===== config.mk =====
export PLATFORM = ihp-sg13g2
export DESIGN_NAME = seq_div16
export DESIGN_NICKNAME = d
export VERILOG_FILES = /design/src/rtl/seq_div16.sv
export SDC_FILE = /design/constraint.sdc
export NUM_CORES = 1
export LEC_CHECK = 0
export ABC_CLOCK_PERIOD_IN_PS = 1600
export BUFFER_PORTS_ARGS = -buffer_cell sg13g2_buf_2
export CAP_MARGIN = 25
export CORE_MARGIN = 22
export CORE_UTILIZATION = 35
export CTS_CLUSTER_DIAMETER = 50
export DETAILED_ROUTE_END_ITERATION = 10
export HOLD_SLACK_MARGIN = 0.12
export SLEW_MARGIN = 20
export SYNTH_ARGS = -nofsm -noshare
export SYNTH_HDL_FRONTEND = slang
export SYNTH_SLANG_ARGS = --single-unit

===== constraint.sdc =====
create_clock -name clk -period 1.6 [get_ports clk]
set_input_delay 0 -clock clk [delete_from_list [all_inputs] [get_ports clk]]
set_output_delay 0 -clock clk [all_outputs]
set_load 0.03 [all_outputs]

===== src/rtl/seq_div16.sv =====
// Sequential unsigned divider by repeated subtraction.
// Dividend and divisor arrive on data_in in consecutive cycles; done pulses once per result.
module seq_div16 #(
   parameter int WIDTH = 16
) (
   input  logic             clk,
   input  logic             rst_n,
   input  logic             start,
   input  logic [WIDTH-1:0] data_in,
   output logic [WIDTH-1:0] quotient,
   output logic [WIDTH-1:0] remainder,
   output logic             busy,
   output logic             done,
   output logic             div_by_zero
);

   typedef enum logic [2:0] {
      S_IDLE,
      S_LOADB,
      S_CHECK,
      S_SUB,
      S_DONE
   } state_e;

   state_e           state_q, state_d;
   logic [WIDTH-1:0] r_q, r_d;
   logic [WIDTH-1:0] d_q, d_d;
   logic [WIDTH-1:0] q_q, q_d;
   logic             dbz_q, dbz_d;
   logic             r_ge_d;

   // The compare guards the subtractor, so R - D never underflows.
   assign r_ge_d = (r_q >= d_q);

   // NOTE: sequential state uses non-blocking assignments so every register
   // samples the pre-edge values of the others.
   always_ff @(posedge clk or negedge rst_n) begin
      if (!rst_n) begin
         state_q <= S_IDLE;
      end else begin
         state_q <= state_d;
      end
   end

   // NOTE: a default assignment at the top of each combinational block keeps
   // every path assigned, so no latch is inferred.
   always_comb begin
      state_d = state_q;
      case (state_q)
         S_IDLE:  if (start) state_d = S_LOADB;
         S_LOADB: state_d = S_CHECK;
         S_CHECK: state_d = (d_q == '0) ? S_DONE : S_SUB;
         S_SUB:   if (!r_ge_d) state_d = S_DONE;
         S_DONE:  state_d = S_IDLE;
         default: state_d = S_IDLE;
      endcase
   end

   always_comb begin
      busy = (state_q == S_LOADB) || (state_q == S_CHECK) || (state_q == S_SUB);
      done = (state_q == S_DONE);
   end

   always_comb begin
      r_d   = r_q;
      d_d   = d_q;
      q_d   = q_q;
      dbz_d = dbz_q;
      case (state_q)
         S_IDLE: begin
            if (start) begin
               r_d   = data_in;
               q_d   = '0;
               dbz_d = 1'b0;
            end
         end
         S_LOADB: d_d = data_in;
         S_CHECK: begin
            if (d_q == '0) begin
               q_d   = '1;
               dbz_d = 1'b1;
            end
         end
         S_SUB: begin
            if (r_ge_d) begin
               r_d = r_q - d_q;
               q_d = q_q + WIDTH'(1);
            end
         end
         default: ;
      endcase
   end

   // NOTE: the datapath registers are cleared by the asynchronous reset so the
   // result outputs read 0 immediately, even when reset lands mid-division.
   always_ff @(posedge clk or negedge rst_n) begin
      if (!rst_n) begin
         r_q   <= '0;
         d_q   <= '0;
         q_q   <= '0;
         dbz_q <= 1'b0;
      end else begin
         r_q   <= r_d;
         d_q   <= d_d;
         q_q   <= q_d;
         dbz_q <= dbz_d;
      end
   end

   assign quotient    = q_q;
   assign remainder   = r_q;
   assign div_by_zero = dbz_q;

endmodule


===== ihp-sg13g2_excerpts/config.mk =====
# Some lines of ihp-sg13g2/config.mk
# A value set with ?= is a default, which the design's own settings replace.
export DONT_USE_CELLS += \
sg13g2_lgcp_1 \
sg13g2_sighold \
sg13g2_slgcp_1 \
sg13g2_dfrbp_2
export IO_PLACER_V ?= Metal2
export IO_PLACER_H ?= Metal3
export MIN_ROUTING_LAYER    ?= Metal2
export MAX_ROUTING_LAYER    ?= Metal5

===== ihp-sg13g2_excerpts/tech.lef =====
# Some lines of ihp-sg13g2/lef/sg13g2_tech.lef
LAYER Metal1
  TYPE ROUTING ;
  DIRECTION HORIZONTAL ;
  PITCH 0.42 ;
  WIDTH 0.16 ;
END Metal1
LAYER Metal2
  TYPE ROUTING ;
  DIRECTION VERTICAL ;
  PITCH 0.48 ;
  WIDTH 0.20 ;
END Metal2
LAYER Metal3
  TYPE ROUTING ;
  DIRECTION HORIZONTAL ;
  PITCH 0.42 ;
  WIDTH 0.20 ;
END Metal3
LAYER Metal4
  TYPE ROUTING ;
  DIRECTION VERTICAL ;
  PITCH 0.48 ;
  WIDTH 0.20 ;
END Metal4
LAYER Metal5
  TYPE ROUTING ;
  DIRECTION HORIZONTAL ;
  PITCH 0.42 ;
  WIDTH 0.20 ;
END Metal5
# Some lines of ihp-sg13g2/lef/sg13g2_stdcell.lef
SITE CoreSite
  CLASS CORE ;
  SIZE 0.48 BY 3.78 ;
END CoreSite

===== ihp-sg13g2_excerpts/setRC.tcl =====
# Some lines of ihp-sg13g2/setRC.tcl
# Resistance in kohm and capacitance in pF, per um of wire. Final timing uses extracted values instead.
set_layer_rc -layer Metal2 -resistance 2.53519E-03 -capacitance 1.69121E-04
set_layer_rc -layer Metal3 -resistance 1.54329E-03 -capacitance 1.82832E-04
set_layer_rc -layer Metal4 -resistance 6.31424E-04 -capacitance 1.66454E-04
set_layer_rc -layer Metal5 -resistance 6.84051E-04 -capacitance 8.57431E-05
set_wire_rc -signal -resistance 2.07259E-03 -capacitance 1.73072E-04
set_wire_rc -clock -resistance 2.48603E-03 -capacitance 1.44812E-04

===== ihp-sg13g2_excerpts/cells.lib =====
/* Parts of the Liberty data used for synthesis and timing (excerpt, values as in the source).
   Cells: for some kinds of gate, the type with the most instances after synthesis of run 1. It also
   covers part of the worst setup path after layout of run 1. Some of that path's arcs have their
   delay table, with only the index points near the path's slews and loads. Where several tables fit
   an arc's edges, the slowest sets its delay; tables that set no delay on this path are left out.
   The other tables are samples, cut to their first index points. Other cells, attributes and tables
   are omitted. */
/* ihp-sg13g2/lib/sg13g2_stdcell_typ_1p20V_25C.lib */
library (sg13g2_stdcell_typ_1p20V_25C) {
  delay_model : table_lookup;
  capacitive_load_unit (1,pf);
  leakage_power_unit : "1pW";
  time_unit : "1ns";
  voltage_unit : "1V";
  nom_temperature : 25;
  nom_voltage : 1.2;
  operating_conditions (sg13g2_stdcell_typ_1p20V_25C) {
    process : 1;
    temperature : 25;
    voltage : 1.2;
  }
  power_lut_template (POWER_7x7ds1) {
    variable_1 : input_transition_time;
    variable_2 : total_output_net_capacitance;
  }
  lu_table_template (TIMING_DELAY_7x7ds1) {
    variable_1 : input_net_transition;
    variable_2 : total_output_net_capacitance;
  }
  power_lut_template (passive_POWER_7x1ds1) {
    variable_1 : input_transition_time;
  }
  cell (sg13g2_a221oi_1) {
    area : 14.5152;
    pin (Y) {
      direction : "output";
      function : "!((A1*A2)+(B1*B2)+C1)";
      max_capacitance : 0.3;
      timing () {
        related_pin : "A1";
        timing_sense : negative_unate;
        timing_type : combinational;
        when : "(A2 * !B1 * !B2 * !C1)";
        cell_fall (TIMING_DELAY_7x7ds1) {
          index_1 ("0.0186, 0.0966, 0.174");
          index_2 ("0.001, 0.0234, 0.039");
          values ( \
            "0.0513112, 0.151401, 0.216943", \
            "0.0874307, 0.193523, 0.25923", \
            "0.111719, 0.232021, 0.300224" \
          );
        }
      }
    }
    pin (A1) {
      direction : "input";
      capacitance : 0.00296655;
    }
    pin (A2) {
      direction : "input";
      capacitance : 0.00300247;
    }
    pin (B1) {
      direction : "input";
      capacitance : 0.00292453;
    }
    pin (B2) {
      direction : "input";
      capacitance : 0.00302059;
    }
    pin (C1) {
      direction : "input";
      capacitance : 0.0028559;
    }
  }
  cell (sg13g2_buf_2) {
    area : 9.072;
    pin (X) {
      direction : "output";
      function : "A";
      max_capacitance : 0.6;
      timing () {
        related_pin : "A";
        timing_sense : positive_unate;
        timing_type : combinational;
        cell_fall (TIMING_DELAY_7x7ds1) {
          index_1 ("0.0186, 0.0966");
          index_2 ("0.001, 0.0468");
          values ( \
            "0.0610477, 0.122568", \
            "0.0973287, 0.160149" \
          );
        }
      }
    }
    pin (A) {
      direction : "input";
      capacitance : 0.00261926;
    }
  }
  cell (sg13g2_dfrbpq_1) {
    area : 48.9888;
    cell_leakage_power : 510.516;
    pin (Q) {
      direction : "output";
      function : "IQ";
      max_capacitance : 0.3;
    }
    pin (CLK) {
      direction : "input";
      capacitance : 0.00276968;
      internal_power () {
        rise_power (passive_POWER_7x1ds1) {
          index_1 ("0.0186, 0.0966, 0.174");
          values ( \
            "0.0110468, 0.0106605, 0.0106869" \
          );
        }
      }
    }
    pin (D) {
      direction : "input";
      capacitance : 0.00141962;
    }
    pin (RESET_B) {
      direction : "input";
      capacitance : 0.00508666;
    }
    ff (IQ,IQN) {
      clear : "RESET_B'";
      clocked_on : "CLK";
      next_state : "D";
    }
  }
  cell (sg13g2_dfrbpq_2) {
    area : 50.8032;
    pin (Q) {
      direction : "output";
      function : "IQ";
      max_capacitance : 0.6;
      timing () {
        related_pin : "CLK";
        timing_sense : non_unate;
        timing_type : rising_edge;
        cell_fall (TIMING_DELAY_7x7ds1) {
          index_1 ("0.0186, 0.0966");
          index_2 ("0.001, 0.0468");
          values ( \
            "0.166796, 0.229169", \
            "0.204373, 0.266674" \
          );
        }
      }
    }
    pin (CLK) {
      direction : "input";
      capacitance : 0.00277906;
    }
    pin (D) {
      direction : "input";
      capacitance : 0.00142328;
    }
    pin (RESET_B) {
      direction : "input";
      capacitance : 0.00513072;
    }
    ff (IQ,IQN) {
      clear : "RESET_B'";
      clocked_on : "CLK";
      next_state : "D";
    }
  }
  cell (sg13g2_inv_1) {
    area : 5.4432;
    cell_leakage_power : 63.0032;
    pin (Y) {
      direction : "output";
      function : "!(A)";
      max_capacitance : 0.3;
    }
    pin (A) {
      direction : "input";
      capacitance : 0.00286745;
    }
  }
  cell (sg13g2_nand2_1) {
    area : 7.2576;
    cell_leakage_power : 81.2456;
    pin (Y) {
      direction : "output";
      function : "!(A*B)";
      max_capacitance : 0.3;
    }
    pin (A) {
      direction : "input";
      capacitance : 0.00288593;
    }
    pin (B) {
      direction : "input";
      capacitance : 0.00297812;
    }
  }
  cell (sg13g2_nor2_1) {
    area : 7.2576;
    cell_leakage_power : 82.9235;
    pin (Y) {
      direction : "output";
      function : "!(A+B)";
      max_capacitance : 0.3;
    }
    pin (A) {
      direction : "input";
      capacitance : 0.00304068;
    }
    pin (B) {
      direction : "input";
      capacitance : 0.00291906;
    }
  }
  cell (sg13g2_nor3_2) {
    area : 16.3296;
    pin (Y) {
      direction : "output";
      function : "!(A+B+C)";
      max_capacitance : 0.6;
      timing () {
        related_pin : "B";
        timing_sense : negative_unate;
        timing_type : combinational;
        cell_rise (TIMING_DELAY_7x7ds1) {
          index_1 ("0.0186, 0.0966, 0.174");
          index_2 ("0.001, 0.0468, 0.078");
          values ( \
            "0.0646975, 0.269395, 0.406645", \
            "0.0892436, 0.298488, 0.43628", \
            "0.103805, 0.324675, 0.46273" \
          );
        }
      }
    }
    pin (A) {
      direction : "input";
      capacitance : 0.00575969;
    }
    pin (B) {
      direction : "input";
      capacitance : 0.0057518;
    }
    pin (C) {
      direction : "input";
      capacitance : 0.00557185;
    }
  }
  cell (sg13g2_o21ai_1) {
    area : 9.072;
    cell_leakage_power : 126.64;
    pin (Y) {
      direction : "output";
      function : "!((A1+A2)*B1)";
      max_capacitance : 0.3;
      timing () {
        related_pin : "A2";
        timing_sense : negative_unate;
        timing_type : combinational;
        cell_fall (TIMING_DELAY_7x7ds1) {
          index_1 ("0.0186, 0.0966, 0.174");
          index_2 ("0.001, 0.0234");
          values ( \
            "0.0393224, 0.133673", \
            "0.0625656, 0.168741", \
            "0.0752713, 0.197652" \
          );
        }
      }
      internal_power () {
        related_pin : "B1";
        rise_power (POWER_7x7ds1) {
          index_1 ("0.0186, 0.0966");
          index_2 ("0.001, 0.0234, 0.039");
          values ( \
            "0.00172614, 0.00224959, 0.00224182", \
            "0.00156982, 0.00200902, 0.00204874" \
          );
        }
      }
    }
    pin (A1) {
      direction : "input";
      capacitance : 0.00337155;
    }
    pin (A2) {
      direction : "input";
      capacitance : 0.0033406;
    }
    pin (B1) {
      direction : "input";
      capacitance : 0.00320963;
    }
  }
}

* After elaboration in Yosys (flattened, before gate mapping)
Cells that the tools add are included.
Storage, ports and cells: bits of input ports 19, output and inout bits 35, word-level logic and storage cells 41, register bits after elaboration 52
Cells by class: eq/ne operators 8, reduce and logical (&&, ||, !) cells 11, add/sub/neg operators 2, multiplexer cells 14, magnitude comparators 1
Operator list (number):
- $mux 16 | 5
- $pmux 16 s3 | 1
- $pmux 16 s2 | 1
- $add 16x1->16 const B | 1
- $ge 16x16->1 | 1
- $logic_not 16->1 | 1
- $sub 16x16->16 | 1
- $pmux 3 s4 | 1
- $mux 3 | 3
- $eq 3x2->1 const B | 2
- $ne 2x2->1 const B | 3
- $reduce_and 3->1 | 2
- $reduce_and 4->1 | 1
- $reduce_bool 2->1 | 2
- $eq 3x1->1 const B | 1
- $eq 3x3->1 const B | 1
- $logic_not 3->1 | 1
- $reduce_bool 3->1 | 1
- $logic_or 1x1->1 | 2
- $mux 1 | 2
- $ne 2x1->1 const B | 1
- $pmux 1 s2 | 1
- $reduce_and 2->1 | 1

* Depth between registers and ports, before layout
Gate-level depths: netlist of run 1.
word-level depth 3, depth in mapped cells 14, gate-level depth less buffers 10

* Worst setup path after synthesis of run 1
No wires, ideal clock.
path type register -> register, start reg r_q[9], in the netlist remainder[9], end reg r_q[10], in the netlist remainder[10], stages on the path, launching flop included 15, data required time 1472 ps, buffers on the path 4, path slack -293 ps, library setup time 128 ps, clock period less this slack 1893 ps, arrival 1765 ps, cells stage by stage dfrbpq_1 -> buf_4 -> nor2b_1 -> nor3_1 -> or3_1 -> a221oi_1 -> nand2b_1 -> nand3_1 -> buf_4 -> a221oi_1 -> or3_2 -> buf_4 -> buf_8 -> o21ai_1 -> a22oi_1
On the way: word-level cells in the longest chain between the ends 3, elaborated cells on any way between the ends 6, those cells by class add/sub (1); order compare (1); eq/ne (1); mux (2); reduce/logical (1)
Ends and longest elaborated chain:
- start, declared | RTL line 26 | logic [WIDTH-1:0] r_q, r_d;
- start signal, assigned | RTL line 103 | r_q <= r_d;
- $sub 16x16->16 or $ge 16x16->1 (tied branches) | RTL line 86, 33
- $mux 16 or $ne 2x2->1 (tied branches)
- $pmux 16 s2 or $reduce_and 3->1 (tied branches)
Several ways; a longest one is shown, not always the timed one. The select of a mux whose other input is x is not followed. A chain may end at the register's enable or synchronous reset.

* Final worst setup path of run 1
start reg r_q[0], in the netlist remainder[0], end reg q_q[2], in the netlist quotient[2]
On the way: word-level cells in the longest chain between the ends 3
Ends and longest elaborated chain:
- $ge 16x16->1 | RTL line 33 | assign r_ge_d = (r_q >= d_q);
- $ne 2x2->1 (no line)
- $reduce_and 4->1 (no line)
- end signal, assigned | RTL line 105 | q_q <= q_d;
- end, declared | RTL line 28 | logic [WIDTH-1:0] q_q, q_d;
No other way between the ends.

* The excerpt's cells in the synthesized netlist of run 1
Instances and area:
- o21ai_1 | number 60, total area 544.3 um2
- dfrbpq_1 | number 52, total area 2547.4 um2
- nand2_1 | number 45, total area 326.6 um2
- inv_1 | number 41, total area 223.2 um2
- nor2_1 | number 26, total area 188.7 um2
- a221oi_1 | number 20, total area 290.3 um2
- buf_2 | number 3, total area 27.2 um2
- nor3_2 | number 1, total area 16.3 um2
- other types (25) | number 191, total area 2153.1 um2
- total | number 439, total area 6317.2 um2

* Cell delays on the worst setup path of the routed design of run 1
Extracted parasitics: loads include the wires, and delays are computed at the effective capacitance, not at the whole load.
Start of the path: path type register -> register, clock arrival at the launching flip-flop 0.2394 ns
Arcs:
- dfrbpq_2 | arc CLK to Q, edges rise to fall, input wire delay 0.0000 ns, slew at the input 0.0535 ns, fanout 2, load 0.0062 pF, arc delay 0.1907 ns
- nand2b_2 | arc A_N to Y, edges fall to fall, input wire delay 0.0000 ns, slew at the input 0.0242 ns, fanout 2, load 0.0085 pF, arc delay 0.1039 ns
- o21ai_1 | arc A1 to Y, edges fall to rise, input wire delay 0.0001 ns, slew at the input 0.0414 ns, fanout 2, load 0.0069 pF, arc delay 0.1168 ns
- a22oi_1 | arc B1 to Y, edges rise to fall, input wire delay 0.0000 ns, slew at the input 0.1073 ns, fanout 2, load 0.0096 pF, arc delay 0.1082 ns
- o21ai_1 | arc A2 to Y, edges fall to rise, input wire delay 0.0001 ns, slew at the input 0.0893 ns, fanout 2, load 0.0098 pF, arc delay 0.1492 ns
- nand3_1 | arc A to Y, edges rise to fall, input wire delay 0.0002 ns, slew at the input 0.1333 ns, fanout 2, load 0.0093 pF, arc delay 0.1350 ns
- nand3_1 | arc A to Y, edges fall to rise, input wire delay 0.0001 ns, slew at the input 0.1118 ns, fanout 2, load 0.0091 pF, arc delay 0.0833 ns
- a221oi_1 | arc A1 to Y, edges rise to fall, input wire delay 0.0001 ns, slew at the input 0.0648 ns, fanout 1, load 0.0030 pF, arc delay 0.0822 ns
- buf_2 | arc A to X, edges fall to fall, input wire delay 0.0000 ns, slew at the input 0.0721 ns, fanout 3, load 0.0134 pF, arc delay 0.1027 ns
- nor3_2 | arc B to Y, edges fall to rise, input wire delay 0.0002 ns, slew at the input 0.0340 ns, fanout 1, load 0.0094 pF, arc delay 0.1075 ns
- buf_8 | arc A to X, edges rise to rise, input wire delay 0.0000 ns, slew at the input 0.1066 ns, fanout 6, load 0.0853 pF, arc delay 0.1292 ns
- buf_16 | arc A to X, edges rise to rise, input wire delay 0.0017 ns, slew at the input 0.0567 ns, fanout 5, load 0.0305 pF, arc delay 0.0801 ns
- o21ai_1 | arc A2 to Y, edges rise to fall, input wire delay 0.0006 ns, slew at the input 0.0231 ns, fanout 1, load 0.0043 pF, arc delay 0.0545 ns
- a221oi_1 | arc B1 to Y, edges fall to rise, input wire delay 0.0000 ns, slew at the input 0.0500 ns, fanout 1, load 0.0060 pF, arc delay 0.1512 ns
At the end point: arrival 1.8372 ns, data required time 1.6859 ns, path slack -0.1513 ns

==> results of run 1 <==
## registers in the layout (all words and copies together) (netlist names)
| signal | cells |
|---|---|
| state_q | 3 |
| quotient | 16 |
| remainder | 16 |
| d_q | 16 |
| div_by_zero | 1 |
## through the flow
step	TNS, ns	cell area (um2)	hold WS, ns	instances
2_1_floorplan	-4.53	6420	0.0956	439
3_3_place_gp	-2.38	7370	0.171	582
3_5_place_dp	-4.72	7370	0.173	582
5_1_grt	-8.70	8240	0.286	634
6_report	-3.58	8240	0.295	634
4_1_cts	-3.32	8070	0.289	629
## final cells by class
class	instances	area (um2)	area share, %
Multi-Input combinational cell	316	3220	39.1
Inverter	41	225	2.73
Clock inverter	4	21.8	0.264
Clock buffer	12	152	1.85
Sequential cell	52	2550	31.0
Timing Repair Buffer	209	2070	25.1
## worst paths after layout
kind | cells after the start | end | from | slack [ns]
worst max-delay path | 13 | quotient[2] | remainder[0] | -0.15
worst min-delay path | 4 | d_q[14] | data_in[14] | 0.30
worst max register to register | 13 | quotient[2] | remainder[0] | -0.15
worst min register to register | 2 | div_by_zero | div_by_zero | 0.31
max in group asynchronous | 4 | quotient[8] | rst_n | 0.72
min in group asynchronous | 2 | d_q[15] | rst_n | 0.38
## timing repair
item | in CTS | in global routing
gates resized for setup | 12 | 15
setup endpoints to repair | 35 | 35
setup buffers | 16 | 5
hold endpoints to repair | 38 | 0
hold buffers | 18 | 0
pin swaps | 19 | 20
## synthesized netlist by cell type, types with 8 or more instances
master | number | area [um2]
nor3_1 | 8 | 72.6
dfrbpq_1 | 52 | 2550
buf_4 | 9 | 131
a21oi_1 | 21 | 191
nand2b_1 | 15 | 136
nor2_1 | 26 | 189
xnor2_1 | 9 | 131
nor2b_1 | 8 | 72.6
o21ai_1 | 60 | 544
a22oi_1 | 15 | 163
buf_1 | 11 | 79.8
a21o_1 | 9 | 114
nand3_1 | 27 | 245
a221oi_1 | 20 | 290
mux2_1 | 11 | 200
nand2_1 | 45 | 327
nor4_1 | 8 | 87.1
inv_1 | 41 | 223
## tightest hold or removal path, delay by kind of cell
| family | cells | cell delay (ns) |
|---|---|---|
| buffers and inverters | 2 | 0.44 |
| AOI/OAI and AO/OA | 1 | 0.04 |
| and+or+nand+nor | 1 | 0.03 |
## cell families (layout without fill, tap and decap cells)
logic type / count (synthesis) / in the layout
AOI/OAI and AO/OA: 126 / 126
xor gates and xnor gates: 14 / 14
buffers and inverters: 71 / 266
DFF: 52 / 52
muxes: 11 / 11
and+or+nand+nor: 165 / 165
## routing by layer
layer	vias up	routed length [um]	GRT usage, %
Metal1	1967	-	-
Metal2	1679	7900	16.7
Metal4	0	750	0.116
Metal3	133	6230	9.41
Metal5	-	0	0
==> impl_metrics.tcl, run 1 <==
set metrics [dict create \
    ctsRootBufferMaster "buf_4" \
    final_common_cell "buf_1" \
    maxCapViolations 0 \
    antenna_left 0 \
    numCtsBuffers 9 \
    violations "setup timing" \
    cts.sinks 52 \
    nNetsFinal 648 \
    initial_core_util_pct 35.7 \
    synth_xor_area_share_pct 3.22 \
    cts_tree "built" \
    io_pins 54 \
    path_max_fanout 6 \
    rsz0062_at_grt "true" \
    first_iter_violations 264 \
    drv_slew 0 \
    cp_cell_sequence "nand2b_2 > o21ai_1 > a22oi_1 > o21ai_1 > nand3_1 > nand3_1 > a221oi_1 > buf_2 > nor3_2 > buf_8 > buf_16 > o21ai_1 > a221oi_1" \
    vias 3779 \
    netlist_area_um2 6320 \
    dr.pass1.iters 5 \
    post-route-util_pct 46.5 \
    syn_to_final_growth_pct 30.4 \
    num_antenna_cells 0 \
    io_buffers 53 \
    min_path_type "input port to flip-flop" \
    placeableCoreArea_um2 17700 \
    clock_latency_ns 0.24 \
    via_per_inst 5.96 \
    ys.flop_type "dfrbpq_1" \
    pre_cts_ws_ns -0.218 \
    clockBufferDepth 2 \
    synth_nets 458 \
    synth_comb_area_leader "simple AND/OR/NAND/NOR gates" \
    grt_overflow_total 0 \
    fin_crit_sh_pct 109 \
    ys_warn_count 1 \
    slowest_stage "dfrbpq_2" \
    drive_gt1_share_pct 15.8 \
    yosysSeqAreaShare_pct 40.3 \
    grt_pass1_vias 3733 \
    nWellTaps 0 \
    n_fill_cell 1099 \
    layout_common_cells "buf_1 (121), o21ai_1 (60), buf_2 (60)" \
    fin_skew_ns 0.00764 \
    critPathRequiredTime_ns 1.69 \
    slowest_delay_ns 0.19 \
    path_buf_inv 3 \
    antenna_found_initial 0 \
    synth-compound-area-share_pct 20.8 \
    hold_viol 0 \
    synth_cells 439 \
    outcome "complete, but fails checks" \
    postSynthAreaPerCell_um2 14.4 \
    period_minus_slack_ns 1.75 \
    fanout_violations 0 \
    yosys_register_bits 52 \
    setup_violations 34 \
    hpwl_um 11700 \
    cts_max_level 3 \
    max_freq_ghz 0.571 \
    grt_max_degree 9 \
    worstPathArrival_ns 1.84 \
    die_w_um 178 \
    crit_family "compound AO/OA/AOI/OAI gates" \
    drc 0 \
    std_cell_rows 35 \
    routabilityCongestion 0.492 \
    worst-setup-path-type "flip-flop to flip-flop" \
    wire_per_inst_um 23.5 \
    tightest_slew_ns 0.365 \
    synthMuxAreaShare_pct 3.16 \
    die_h_um 178 \
    routed_wl_um 14900 \
    crit_top_cell "o21ai_1" \
    maxSlewHeadroom_pct 85.4 \
    cp-end-kind "flip-flop" \
    synthSimpleGateAreaFrac_pct 22.8 \
    path_clk_slew_ns 0.05 \
    setup_slack_ns -0.151 \
    start_kind "flip-flop" \
    grt_pass1_wl_um 23200 \
    grt_util_all_layers_pct 6.33 \
    dieArea_um2 31800 \
    ys_types 33 \
]
Power of run 1 is left out: the tool's default activity adds up to more than one toggle a clock period on the data nets, which glitch-free logic cannot reach.
==> run 2, diff against run 1 <==
- SETUP_SLACK_MARGIN: not set -> 0.05
==> impl_metrics.tcl, run 2 (same netlist as run 1, synthesis figures left out) <==
set metrics [dict create \
    outcome "complete, but fails checks" \
    violations "setup timing" \
    slowest_stage "dfrbpq_2" \
    antenna_left 0 \
    wire_per_inst_um 23.3 \
    r2r-start "remainder[9]" \
    grt_pass1_vias 3919 \
    max_freq_ghz 0.563 \
    std_cell_rows 35 \
    clockBufferDepth 2 \
    maxCapViolations 0 \
    grt_overflow_total 0 \
    fin_crit_sh_pct 111 \
    finalInstanceArea_um2 8440 \
    nWellTaps 0 \
    dieArea_um2 31800 \
    nNetsFinal 678 \
    drc 0 \
    grt_max_degree 9 \
    cts_tree "built" \
    initial_core_util_pct 35.7 \
    setup_violations 34 \
    min_path_type "flip-flop to flip-flop" \
    via_per_inst 5.99 \
    drive_gt1_share_pct 16.6 \
    die_h_um 178 \
    layout.cells.non_filler 664 \
    post-route-util_pct 47.6 \
    layout_common_cells "buf_1 (147), buf_2 (64), o21ai_1 (60)" \
    setup_slack_ns -0.177 \
    cp_cell_sequence "nor2b_2 > nor3_2 > or3_1 > a221oi_1 > nand2b_1 > nand3_1 > a221oi_1 > buf_2 > nor3_2 > buf_8 > buf_8 > o21ai_1 > a221oi_1" \
    dr.pass1.iters 5 \
    io_buffers 53 \
    path_max_fanout 7 \
    r2r_end "quotient[2]" \
    grt_pass1_wl_um 24600 \
    die_w_um 178 \
    path_buf_inv 3 \
    worstPathArrival_ns 1.88 \
    r2r_cells 13 \
    start_kind "flip-flop" \
    placeableCoreArea_um2 17700 \
    fanout_violations 0 \
    maxSlewHeadroom_pct 88.2 \
    path_clk_slew_ns 0.05 \
    routabilityCongestion 0.491 \
    cts.sinks 52 \
    grt_util_all_layers_pct 6.63 \
    placed_area_um2 7360 \
    hold_viol 0 \
    clock_latency_ns 0.23 \
    critPathRequiredTime_ns 1.70 \
    syn_to_final_growth_pct 33.5 \
    first_iter_violations 244 \
    rrSetupSlack_ns -0.18 \
    crit_path_start "remainder[9]" \
    io_pins 54 \
    ctsRootBufferMaster "buf_4" \
    crit_top_cell "a221oi_1" \
    pre_cts_ws_ns -0.223 \
    crit_family "simple AND/OR/NAND/NOR gates" \
    drv_slew 0 \
    vias 3977 \
    hpwl_um 11700 \
    worst-setup-path-type "flip-flop to flip-flop" \
    cp-endpoint "quotient[2]" \
    num_antenna_cells 0 \
    routed_wl_um 15500 \
    rsz0062_at_grt "true" \
    dp.cells 579 \
    period_minus_slack_ns 1.78 \
    antenna_found_initial 0 \
    fin_skew_ns 0.00581 \
    tightest_slew_ns 0.296 \
    numCtsBuffers 9 \
    cp-end-kind "flip-flop" \
    slowest_delay_ns 0.21 \
    cp.depth 13 \
    final_common_cell "buf_1" \
    cts_max_level 3 \
]
run 2: cell types whose count changed in the layout (fill, tap and decap cells not counted), moves of 2 or more:
cell,previous run,this run
dfrbpq_2,3,5
buf_8,10,12
buf_2,60,64
buf_16,3,1
buf_1,121,147
dfrbpq_1,49,47
run 2: final cells by class:
cell class              instances  area, um2
fillers                      1081       9280
multi-input cells             316       3230
clock buffers                  12        152
clock inverters                 4       21.8
inverters                      41        225
repair buffers                239       2250
flip-flops and latches         52       2560
run 2: worst min path at each step:
stage	cells past startpoint	start	end	slack [ns]
global placement	3	data_in[1]	d_q[1]	0.17
detailed placement	3	data_in[14]	d_q[14]	0.17
CTS	4	data_in[8]	d_q[8]	0.30
global route	4	data_in[8]	d_q[8]	0.29
floorplan	0	rst_n	d_q[0]	0.1
finish	2	div_by_zero	div_by_zero	0.31
run 2: stage by stage:
stage	setup TNS [ns]	hold WS (ns)
finish	-4.71	0.310
global route	-8.15	0.293
CTS	-2.39	0.302
detailed placement	-5.47	0.173
global placement	-3.05	0.170
floorplan	-4.53	0.0956
run 2: timing repair:
action                                  CTS  global route
resized for setup                        10            20
hold endpoints to repair                 38             0
pin swaps                                28            17
setup buffers                            46            11
endpoints found under the setup margin   35            35
hold buffers                             18             0
run 2: metal layers:
metal   track usage (%)  share of wire (%)  vias to the layer above  wire length, um
Metal5                0                  0                        -                0
Metal4            0.202                5.3                        0              819
Metal3             9.55                 41                      139             6310
Metal2             17.8                 54                     1819             8350
Metal1                -                  -                     2019                -
run 2: worst min-delay path, stage by stage (launching register included):
cell      delay [ns]
dfrbpq_1        0.19
inv_1           0.04
a21oi_1         0.05
Power of run 2 is left out for the same reason.
==> run 3, diff against run 2 <==
- GPL_TIMING_DRIVEN: not set -> 0
==> impl_metrics.tcl, run 3 (same netlist as run 1, synthesis figures left out) <==
set metrics [dict create \
    drc 0 \
    start_kind "flip-flop" \
    antenna_left 0 \
    cts_tree "built" \
    multiInputGateArea_um2 3240 \
    max_freq_ghz 0.521 \
    cp-end-kind "flip-flop" \
    nNetsFinal 639 \
    dr.pass1.iters 5 \
    nWellTaps 0 \
    io_buffers 53 \
    fin_crit_sh_pct 120 \
    grt_util_all_layers_pct 6.87 \
    hpwl_um 11400 \
    min_path_type "input port to asynchronous set/reset pin" \
    fin_skew_ns 0.00889 \
    die_w_um 178 \
    antenna_found_initial 0 \
    ctsRootBufferMaster "buf_4" \
    seq_area_um2 2560 \
    drv_slew 0 \
    die_h_um 178 \
    fanout_violations 0 \
    layout.cells.non_filler 625 \
    setup_violations 35 \
    grt_pass1_vias 3806 \
    metal3WireLength_um 6790 \
    outcome "complete, but fails checks" \
    numCtsBuffers 9 \
    rsz0062_at_grt "true" \
    hold_viol 0 \
    tightest_slew_ns 0.453 \
    worst-setup-path-type "flip-flop to flip-flop" \
    wire_per_inst_um 26.2 \
    drt-metal2-wl_um 8570 \
    violations "setup timing" \
    routabilityCongestion 0.492 \
    syn_to_final_growth_pct 35.7 \
    grt_pass1_wl_um 24900 \
    placeableCoreArea_um2 17700 \
    std_cell_rows 35 \
    path_max_fanout 5 \
    post-route-util_pct 48.4 \
    cp_cell_sequence "buf_8 > buf_1 > nor2b_1 > nor3_1 > nor4_2 > nand3_1 > nand3_1 > a221oi_1 > buf_2 > nor3_2 > buf_2 > buf_8 > buf_16 > o21ai_1 > a221oi_1" \
    setup_slack_ns -0.318 \
    slowest_stage "dfrbpq_2" \
    grt_max_degree 9 \
    clock_latency_ns 0.24 \
    final_common_cell "buf_1" \
    via_per_inst 6.29 \
    critPathRequiredTime_ns 1.70 \
    drive_gt1_share_pct 21.0 \
    path_clk_slew_ns 0.06 \
    clockBufferDepth 2 \
    maxSlewHeadroom_pct 81.9 \
    slowest_delay_ns 0.20 \
    worstPathArrival_ns 2.02 \
    period_minus_slack_ns 1.92 \
    layout_common_cells "buf_1 (93), buf_2 (63), o21ai_1 (60)" \
    n_fill_cell 1036 \
    maxCapViolations 0 \
    initial_core_util_pct 35.7 \
    routed_wl_um 16400 \
    cts.sinks 52 \
    num_antenna_cells 0 \
    cts_max_level 3 \
    grt_overflow_total 0 \
    io_pins 54 \
    vias 3934 \
    first_iter_violations 236 \
    dp.cells 520 \
    dieArea_um2 31800 \
    wl_metal4_um 953 \
]
## run 3: worst paths after layout
| path | from | end | slack (ns) | cells after the start |
|---|---|---|---|---|
| setup / recovery | d_q[6] | quotient[13] | -0.32 | 15 |
| hold / removal | rst_n | remainder[2] | 0.17 | 2 |
| setup reg to reg | d_q[6] | quotient[13] | -0.32 | 15 |
| hold reg to reg | div_by_zero | div_by_zero | 0.31 | 2 |
| max in group asynchronous | rst_n | d_q[3] | 1.09 | 3 |
| min in group clk | data_in[8] | d_q[8] | 0.30 | 4 |
## run 3: timing repair
item | 4_1_cts | 5_1_grt
gates resized for setup | 36 | 28
setup endpoints to repair | 40 | 35
hold endpoints to repair | 35 | 0
setup buffers | 71 | 17
hold buffers | 17 | 0
pin swaps | 30 | 39
## run 3: cell type report
class	instances	area share, %
multi-input cells	316	37.8
clock inverters	4	0.254
plain buffers	27	4.95
repair buffers	173	22.6
inverters	41	2.62
clock buffers	12	1.78
flip-flops and latches	52	29.9
## run 3: metal layers
| layer | share of wire [%] | vias to the layer above | track usage, % |
|---|---|---|---|
| Metal2 | 52 | 1795 | 17.6 |
| Metal3 | 42 | 179 | 10.3 |
| Metal5 | 0.29 | - | 0 |
| Metal4 | 5.8 | 10 | 0.564 |
| Metal1 | - | 1950 | - |
## run 3: critical path, delay by kind of cell, from the launching register on
family	cells	cell delay, ns
AOI/OAI and AO/OA	3	0.29
buffers and inverters	6	0.53
DFF	1	0.20
and+or+nand+nor	6	0.75
## run 3: stage by stage
stage | hold WS, ns | TNS [ns] | setup slack (ns) | cell area, um2
after floorplan | 0.0956 | -4.53 | -0.170 | 6420
after global placement | 0.168 | -11.83 | -0.400 | 6900
after detailed placement | 0.172 | -20.65 | -0.826 | 7100
after CTS | 0.163 | -8.45 | -0.293 | 8290
after global routing | 0.166 | -14.00 | -0.453 | 8570
final | 0.170 | -9.63 | -0.318 | 8570
Power of run 3 is left out for the same reason.
